<file path="src/rtl/alu_pkg.sv">
// ---------------------------------------------------------------------------
// alu_pkg
// Shared constants for the KISC-V RV32I integer ALU.
//   ALU_*  : 4-bit ALU op codes {funct7[5], funct3}. For ops where bit 3 is
//            don't-care, the constant carries bit 3 = 0.
//   BR_*   : branch funct3 codes that select the compare flag.
//   SH_*   : barrel-shifter mode encodings.
// ---------------------------------------------------------------------------
package alu_pkg;

    localparam logic [3:0] ALU_ADD  = 4'b0000;
    localparam logic [3:0] ALU_SUB  = 4'b1000;
    localparam logic [3:0] ALU_SLL  = 4'b0001;
    localparam logic [3:0] ALU_SLT  = 4'b0010;
    localparam logic [3:0] ALU_SLTU = 4'b0011;
    localparam logic [3:0] ALU_XOR  = 4'b0100;
    localparam logic [3:0] ALU_SRL  = 4'b0101;
    localparam logic [3:0] ALU_SRA  = 4'b1101;
    localparam logic [3:0] ALU_OR   = 4'b0110;
    localparam logic [3:0] ALU_AND  = 4'b0111;

    localparam logic [2:0] BR_EQ    = 3'b000;
    localparam logic [2:0] BR_NE    = 3'b001;
    localparam logic [2:0] BR_SLT   = 3'b010;
    localparam logic [2:0] BR_SLTU  = 3'b011;
    localparam logic [2:0] BR_LT    = 3'b100;
    localparam logic [2:0] BR_GE    = 3'b101;
    localparam logic [2:0] BR_LTU   = 3'b110;
    localparam logic [2:0] BR_GEU   = 3'b111;

    localparam logic [1:0] SH_LEFT  = 2'b00;
    localparam logic [1:0] SH_SRL   = 2'b01;
    localparam logic [1:0] SH_SRA   = 2'b10;

endpackage

</file>
<file path="src/rtl/alu_shifter.sv">
// ---------------------------------------------------------------------------
// alu_shifter
// Combinational barrel shifter for the RV32I ALU.
// Ports:
//   a     in  DATA_WIDTH  value to shift
//   shamt in  SHAMT_W     shift distance
//   mode  in  2           SH_LEFT / SH_SRL / SH_SRA
//   y     out DATA_WIDTH  shifted value
// ---------------------------------------------------------------------------
module alu_shifter
    import alu_pkg::*;
#(
    parameter int DATA_WIDTH = 32,
    parameter int SHAMT_W    = $clog2(DATA_WIDTH)
) (
    input  logic [DATA_WIDTH-1:0] a,
    input  logic [SHAMT_W-1:0]    shamt,
    input  logic [1:0]            mode,
    output logic [DATA_WIDTH-1:0] y
);

    logic [DATA_WIDTH-1:0] sra_s;

    // Sign-filling right shift via the signed shift operator.
    assign sra_s = DATA_WIDTH'($signed(a) >>> shamt);

    // Select the shift direction; the unused encoding yields zero.
    always_comb begin
        y = {DATA_WIDTH{1'b0}};
        case (mode)
            SH_LEFT: y = a << shamt;
            SH_SRL:  y = a >> shamt;
            SH_SRA:  y = sra_s;
            default: y = {DATA_WIDTH{1'b0}};
        endcase
    end

endmodule

</file>
<file path="src/rtl/rv32_alu.sv">
// ---------------------------------------------------------------------------
// rv32_alu
// Registered integer ALU for the KISC-V RV32I microcoded core. Computes the
// arithmetic/logic/shift/set-less-than result selected by alu_op and a
// branch-compare flag selected by alu_op[2:0]; both are registered, so the
// outputs reflect the inputs sampled at the previous rising edge.
// Ports:
//   APB_PCLK    in   1           clock, rising edge
//   APB_PRESETn in   1           asynchronous active-low reset
//   alu_op      in   4           {funct7[5], funct3}
//   a           in   DATA_WIDTH  operand A (rs1)
//   b           in   DATA_WIDTH  operand B (rs2 or immediate)
//   result      out  DATA_WIDTH  registered ALU result
//   cmp_flag    out  1           registered branch-compare outcome
// ---------------------------------------------------------------------------
module rv32_alu
    import alu_pkg::*;
#(
    parameter int DATA_WIDTH = 32
) (
    input  logic                  APB_PCLK,
    input  logic                  APB_PRESETn,
    input  logic [3:0]            alu_op,
    input  logic [DATA_WIDTH-1:0] a,
    input  logic [DATA_WIDTH-1:0] b,
    output logic [DATA_WIDTH-1:0] result,
    output logic                  cmp_flag
);

    localparam int SHAMT_W = $clog2(DATA_WIDTH);

    logic [2:0]            funct3_s;
    logic                  eq_s;
    logic                  lt_s;
    logic                  ltu_s;
    logic [1:0]            sh_mode_s;
    logic [DATA_WIDTH-1:0] sh_out_s;
    logic [DATA_WIDTH-1:0] result_s;
    logic                  cmp_s;
    logic [DATA_WIDTH-1:0] result_r;
    logic                  cmp_r;

    assign funct3_s = alu_op[2:0];
    assign eq_s     = (a == b);
    assign lt_s     = ($signed(a) < $signed(b));
    assign ltu_s    = (a < b);

    // Shift direction: funct3 001 is always left; otherwise bit 3 picks SRA.
    always_comb begin
        sh_mode_s = SH_SRL;
        if (funct3_s == ALU_SLL[2:0]) begin
            sh_mode_s = SH_LEFT;
        end else if (alu_op[3]) begin
            sh_mode_s = SH_SRA;
        end else begin
            sh_mode_s = SH_SRL;
        end
    end

    alu_shifter #(
        .DATA_WIDTH (DATA_WIDTH),
        .SHAMT_W    (SHAMT_W)
    ) u_shifter (
        .a     (a),
        .shamt (b[SHAMT_W-1:0]),
        .mode  (sh_mode_s),
        .y     (sh_out_s)
    );

    // Result mux; bit 3 only distinguishes ADD/SUB and SRL/SRA.
    always_comb begin
        result_s = {DATA_WIDTH{1'b0}};
        case (funct3_s)
            ALU_ADD[2:0]: begin
                if (alu_op[3]) begin
                    result_s = a - b;
                end else begin
                    result_s = a + b;
                end
            end
            ALU_SLL[2:0]:  result_s = sh_out_s;
            ALU_SLT[2:0]:  result_s = {{(DATA_WIDTH-1){1'b0}}, lt_s};
            ALU_SLTU[2:0]: result_s = {{(DATA_WIDTH-1){1'b0}}, ltu_s};
            ALU_XOR[2:0]:  result_s = a ^ b;
            ALU_SRL[2:0]:  result_s = sh_out_s;
            ALU_OR[2:0]:   result_s = a | b;
            ALU_AND[2:0]:  result_s = a & b;
            default:       result_s = {DATA_WIDTH{1'b0}};
        endcase
    end

    // Branch-compare flag, produced for every op; the core qualifies it.
    always_comb begin
        cmp_s = 1'b0;
        case (funct3_s)
            BR_EQ:   cmp_s = eq_s;
            BR_NE:   cmp_s = ~eq_s;
            BR_SLT:  cmp_s = lt_s;
            BR_SLTU: cmp_s = ltu_s;
            BR_LT:   cmp_s = lt_s;
            BR_GE:   cmp_s = ~lt_s;
            BR_LTU:  cmp_s = ltu_s;
            BR_GEU:  cmp_s = ~ltu_s;
            default: cmp_s = 1'b0;
        endcase
    end

    // Output pipeline register, cleared asynchronously by reset.
    always_ff @(posedge APB_PCLK or negedge APB_PRESETn) begin
        if (!APB_PRESETn) begin
            result_r <= {DATA_WIDTH{1'b0}};
            cmp_r    <= 1'b0;
        end else begin
            result_r <= result_s;
            cmp_r    <= cmp_s;
        end
    end

    assign result   = result_r;
    assign cmp_flag = cmp_r;

endmodule

</file>
<file path="config.mk">
export PLATFORM = ihp-sg13g2
export DESIGN_NAME = rv32_alu
export DESIGN_NICKNAME = d
export VERILOG_FILES = /design/src/rtl/alu_pkg.sv /design/src/rtl/alu_shifter.sv /design/src/rtl/rv32_alu.sv
export SDC_FILE = /design/constraint.sdc
export NUM_CORES = 1
export LEC_CHECK = 0
export ABC_CLOCK_PERIOD_IN_PS = 2100
export BUFFER_PORTS_ARGS = -buffer_cell sg13g2_buf_2
export CORE_MARGIN = 20
export CORE_UTILIZATION = 55
export DETAILED_ROUTE_END_ITERATION = 6
export HOLD_SLACK_MARGIN = 0.06
export MAX_ROUTING_LAYER = Metal4
export PLACE_DENSITY = 0.77
export REMOVE_ABC_BUFFERS = 1
export SLEW_MARGIN = 20
export SYNTH_ARGS = -nofsm -noshare
export SYNTH_HDL_FRONTEND = slang
export SYNTH_SLANG_ARGS = --single-unit
</file>
<file path="constraint.sdc">
create_clock -name APB_PCLK -period 2.1 [get_ports APB_PCLK]
set_clock_uncertainty 0.1 [all_clocks]
set_input_delay 0.42 -clock APB_PCLK [delete_from_list [all_inputs] [get_ports APB_PCLK]]
set_output_delay 0.42 -clock APB_PCLK [all_outputs]
set_load 0.02 [all_outputs]
</file>
# [Word-level counts from Yosys, hierarchy flattened]
# Index checks and enable logic that the tools add are counted.
[totals] register_bits=33 input_bits=70 elab_cells=36
[op_classes] n_addsub=2 n_lt_le_gt_ge=2 n_eq_ne=10 n_shift=3 mux=6 bitwise_logic=6 reduce_logical=5
[ops] op="32-bit case mux with 7 select lines" count=1
[ops] op="32-bit case mux with 3 select lines" count=1
[ops] op="32-bit < comparator" count=2
[ops] op="32-bit adder" count=1
[ops] op="32-bit bitwise AND" count=1
[ops] op="32-bit equality test" count=1
[ops] op="32-bit two-way mux" count=1
[ops] op="32-bit bitwise OR" count=1
[ops] op="32-bit by 5-bit << shifter with 32-bit output" count=1
[ops] op="32-bit by 5-bit >> shifter with 32-bit output" count=1
[ops] op="32-bit by 5-bit >>> shifter with 32-bit output" count=1
[ops] op="32-bit subtractor" count=1
[ops] op="32-bit XOR" count=1
[ops] op="3-bit equality test (second input constant)" count=4
[ops] op="3-bit by 2-bit equality test with 1-bit output (second input constant)" count=2
[ops] op="1-bit case mux with 6 select lines" count=1
[ops] op="2-bit OR reduction" count=3
[ops] op="2-bit two-way mux" count=2
[ops] op="3-bit by 1-bit equality test with 1-bit output (second input constant)" count=1
[ops] op="3-bit zero test" count=1
[ops] op="1-bit inverter" count=3
[ops] op="2-bit by 1-bit equality test with 1-bit output (second input constant)" count=1
[ops] op="2-bit equality test (second input constant)" count=1
[ops] op="2-bit zero test" count=1

# [Longest topological paths before layout]
[depth] depth_word=5 ltp_mapped=16 ltp_nobuf=12

# [Cells and area by module]
# A second synthesis with hierarchy kept.
[hier_totals] cells_unflattened=1413 hier_area_um2=17033.2
[by_module_without_submodules] mod="rv32_alu" n_inst=1 cells_per_inst=931 area_per_inst_um2=10179.3
[by_module_without_submodules] mod="alu_shifter" n_inst=1 cells_per_inst=482 area_per_inst_um2=6853.9

# [Worst setup path after synthesis]
# No wires, ideal clock.
[synth_timing] path_type="in2reg" start="input b[13]" end="register result_r[27], in the netlist result[27]" setup_time_ns=0.133 t_arrival_ns=1.950 path_slack_ns=-0.083 stages=14 cell_sequence="buf_8 > xnor2_1 > and3_1 > buf_2 > and2_1 > and3_1 > a22oi_1 > a21o_1 > a221oi_1 > nor3_1 > mux2_1 > a221oi_1 > nand2b_1 > nand4_1"
[synth_via] elab_chain_len=3
[synth_lines] item="from (decl)" line_no="rv32_alu.sv:25" source="input logic [DATA_WIDTH-1:0] b,"
[synth_lines] item="32-bit adder or 32-bit subtractor (tied branches)" line_no="rv32_alu.sv:78, rv32_alu.sv:76"
[synth_lines] item="32-bit two-way mux *" line_no="rv32_alu.sv:75" source="if (alu_op[3]) begin"
[synth_lines] item="32-bit case mux with 7 select lines *" line_no="rv32_alu.sv:73" source="case (funct3_s)"
[synth_lines] item="named net result_s[27]" line_no="rv32_alu.sv:38" source="logic [DATA_WIDTH-1:0] result_s;"
[synth_lines] item="to (signal assigned)" line_no="rv32_alu.sv:111" source="result_r <= {DATA_WIDTH{1'b0}};"
[synth_lines] item="to (signal assigned)" line_no="rv32_alu.sv:114" source="result_r <= result_s;"
[synth_lines] item="to (decl)" line_no="rv32_alu.sv:40" source="logic [DATA_WIDTH-1:0] result_r;"
# Mark *: on every way through the listed nets, which the timed path passes. The rest lies on a longest branch.

# [Worst setup path after layout]
[layout_timing] start="input a[0]" end="register result_r[6], in the netlist result[6]"
[layout_via] elab_chain_len=3
[layout_lines] item="from (decl)" line_no="rv32_alu.sv:24" source="input logic [DATA_WIDTH-1:0] a,"
[layout_lines] item="32-bit adder, or another cell as far along" line_no="rv32_alu.sv:78" source="result_s = a + b;"
[layout_lines] item="32-bit two-way mux or 32-bit case mux with 3 select lines (tied branches)" line_no="rv32_alu.sv:75, alu_shifter.sv:30"
[layout_lines] item="32-bit case mux with 7 select lines *" line_no="rv32_alu.sv:73"
[layout_lines] item="named net result_s[6]" line_no="rv32_alu.sv:38"
# Marks and branches as above.

==> insert_results.sql <==
INSERT INTO impl_metrics (metric_group, metric, value, unit) VALUES
('detailed_routing', 'detail_route.first_pass.iterations', '7', ''),
('floorplan', 'fp.coreArea', '29800', 'sq um'),
('critical_path', 'worst-setup-path-type', 'in2reg', ''),
('synth', 'syn_area', '17000', 'sq um'),
('detailed_routing', 'vias', '17000', ''),
('critical_path', 'crit_path_cell_trace', 'buf_16, buf_16, nor2b_2, o21ai_1, a22oi_1, buf_1, nand3_1, nand3_1, a21oi_2, buf_2, a221oi_1, xnor2_1, o21ai_1, o21ai_1', ''),
('sta', 'timing_hold_violations_final', '0', ''),
('detailed_routing', 'route.antenna.remaining_nets', '0', ''),
('critical_path', 'cpPeakStageDelay', '530', 'ps'),
('critical_path', 'cp_data_arrival_time', '2840', 'ps'),
('critical_path', 'worstPathMaxFanout', '4', ''),
('power_and_ir_drop', 'leakage', '637', 'nW'),
('place', 'place_hpwl', '47500', 'microns'),
('grt', 'grtUsagemetal3', '26.6', '%'),
('status', 'failed_checks', 'DRC, setup timing', ''),
('cells_and_area', 'final_cell_count_no_fill', '2154', ''),
('clock_network', 'cts_buffers', '9', ''),
('floorplan', 'floorplan.initialDensity', '57.0', '%'),
('power_and_ir_drop', 'power.switching', '0.00172', 'W'),
('floorplan', 'io-pin-count', '103', ''),
('grt', 'initial_antenna_violation_count', '0', ''),
('run', 'cap_violations', '0', ''),
('floorplan', 'fp.dieArea', '46500', 'sq um'),
('synth', 'synth.mux.area_fraction', '13.7', '%'),
('synth', 'synth_flop_cell', 'sg13g2_dfrbpq_1', ''),
('sta', 'post_route_minimum_period', '2870', 'ps'),
('detailed_routing', 'metal4_wirelength', '19800', 'microns'),
('clock_network', 'cts_max_path_buffers', '2', ''),
('critical_path', 'timing.critical_path.slowest_stage_cell', 'sg13g2_a221oi_1', ''),
('detailed_routing', 'routed_wire_length_per_instance', '36.5', 'microns'),
('sta', 'finalWorstSetupSlack', '-770', 'ps'),
('sta', 'hold_ws', '441', 'ps'),
('synth', 'synthDominantAreaCellType', 'sg13g2_mux2_1', ''),
('synth', 'synth.top_cell.area_share', '11.9', '%'),
('grt', 'grt_overflow', '0', ''),
('min_path', 'hold_path_class', 'in2async', ''),
('sta', 'timing_worst_slew_pin_value', '619', 'ps'),
('clock_network', 'clockRootBuffer', 'sg13g2_buf_8', ''),
('detailed_routing', 'detail_route.wirelength', '78600', 'microns'),
('detailed_routing', 'drt-vias-per-instance', '7.91', ''),
('clock_network', 'cts_htree_levels', '3', ''),
('detailed_routing', 'wl_metal3', '31900', 'microns'),
('sta', 'timing_max_transition_violations_final', '0', ''),
('sta', 'period_share', '137', '%'),
('power_and_ir_drop', 'proportion_of_power_drawn_by_flip_flops_and_latches', '24.5', '%'),
('synth', 'simple_gate_portion_of_the_synthesized_area', '31.6', '%'),
('status', 'run_status', 'finished with violations', ''),
('synth', 'seq_area_frac_synth', '9.52', '%'),
('grt', 'use_metal4', '5.08', '%'),
('sta', 'setup_violations', '32', ''),
('place', 'post-place-ws', '-409', 'ps'),
('place', 'dp_cells', '2060', ''),
('detailed_routing', 'drc', '87', ''),
('clock_network', 'cts.sink_count', '33', ''),
('detailed_routing', 'drt_iter0_drc', '3209', ''),
('synth', 'synth_seq_cells', '33', ''),
('critical_path', 'worstPathBufferInverterCount', '4', ''),
('cells_and_area', 'final_util', '76.7', '%'),
('floorplan', 'std_cell_rows', '45', ''),
('synth', 'synth_compound_area_share', '27.9', '%'),
('grt', 'grt_util_all_layers', '25.2', '%'),
('critical_path', 'cp_data_required_time', '2070', 'ps'),
('clock_network', 'worst_setup_hold_path_clk_slew', '40', 'ps'),
('synth', 'yosysWarnings', '1', ''),
('place', 'final_estimated_routing_congestion_in_global_placement', '0.776', ''),
('cells_and_area', 'antenna-diode-count', '0', ''),
('floorplan', 'die_width', '216', 'microns'),
('floorplan', 'die_h', '216', 'microns'),
('critical_path', 'critical_path.endpoint_type', 'flip-flop', ''),
('synth', 'synth_cells', '1550', ''),
('synth', 'synth.avg_cell_area', '11.0', 'sq um');
-- power by group through the flow --
stage	sequential [W]	combinational (W)	clock (W)
after floorplan	0.00102	0.000923	0
after detailed placement	0.000969	0.00186	0
after global routing	0.000973	0.00245	0.000621
after CTS	0.000963	0.00197	0.000580
after global placement	0.000969	0.00180	0
final	0.000970	0.00239	0.000598
-- routing by layer --
metal / share of wire [%] / vias up
Metal5: 0 / -
Metal4: 25 / 0
Metal3: 41 / 3014
Metal2: 34 / 7396
Metal1: - / 6628
-- path summary, 6_finish.rpt --
path	to	slack (ps)	cells past startpoint
worst min-delay path	result[29]	440	1
min in group APB_PCLK	result[31]	490	6
max in group asynchronous	result[15]	980	3
worst max-delay path	result[6]	-770	14
-- layout by cell type (no fill, tap or decap), types with 31 or more instances in the layout --
master | Yosys | routed
sg13g2_buf_8 | 19 | 36
sg13g2_nand3_1 | 67 | 67
sg13g2_buf_1 | 114 | 560
sg13g2_buf_2 | 27 | 153
sg13g2_nor2b_1 | 49 | 42
sg13g2_nand2b_1 | 39 | 36
sg13g2_dfrbpq_1 | 33 | 33
sg13g2_a22oi_1 | 55 | 55
sg13g2_nor2_1 | 199 | 186
sg13g2_nand2_1 | 138 | 134
sg13g2_xnor2_1 | 32 | 32
sg13g2_a21oi_2 | 2 | 31
sg13g2_inv_1 | 63 | 63
sg13g2_o21ai_1 | 184 | 184
sg13g2_a21oi_1 | 143 | 114
sg13g2_mux2_1 | 111 | 108
sg13g2_a221oi_1 | 38 | 38
sg13g2_a21o_1 | 47 | 42
-- per-stage QoR --
stage	total power (W)	TNS, ps
6_report	0.00396	-9750
5_1_grt	0.00404	-10740
4_1_cts	0.00352	-287
3_5_place_dp	0.00283	-9340
3_3_place_gp	0.00277	-7510
2_1_floorplan	0.00194	-10460
-- cell usage after synthesis (8+ instances only) --
cell type,number
sg13g2_nand2b_1,39
sg13g2_a21o_1,47
sg13g2_dfrbpq_1,33
sg13g2_a22oi_1,55
sg13g2_inv_1,63
sg13g2_buf_8,19
sg13g2_nor3_1,33
sg13g2_o21ai_1,184
sg13g2_nor4_1,14
sg13g2_buf_4,23
sg13g2_nor2b_1,49
sg13g2_a21oi_1,143
sg13g2_xor2_1,16
sg13g2_xnor2_1,32
sg13g2_a221oi_1,38
sg13g2_buf_1,114
sg13g2_nand3_1,67
sg13g2_nand2_1,138
sg13g2_or2_1,14
sg13g2_buf_2,27
sg13g2_or3_1,8
sg13g2_mux4_1,8
sg13g2_and2_1,30
sg13g2_and3_1,13
sg13g2_nor2_1,199
sg13g2_mux2_1,111
sg13g2_nand4_1,14
-- kinds of logic (layout without fill, tap and decap cells) --
| family | count (synthesis) | in the layout |
|---|---|---|
| and+or+nand+nor | 634 | 634 |
| DFF | 33 | 33 |
| buffers and inverters | 247 | 851 |
| muxes | 119 | 119 |
| AOI/OAI and AO/OA | 469 | 469 |
| xor gates and xnor gates | 48 | 48 |
-- timing repair --
item,4_1_cts,5_1_grt
setup endpoints to repair,31,32
resized for setup,96,124
pin swaps,80,93
setup buffers,58,34
-- cell type report --
cell class,instances,area (sq um)
clock buffer,9,212
inverter,63,359
sequential,33,1620
multi-input combinational,1270,13500
fill,1220,6940
timing repair buffer,772,7140
clock inverter,7,38.1
-- registers in the layout (all words and copies together), names as in the netlist --
signal	cells
result	32
cmp_flag	1
(Power assumes the default switching activity.)
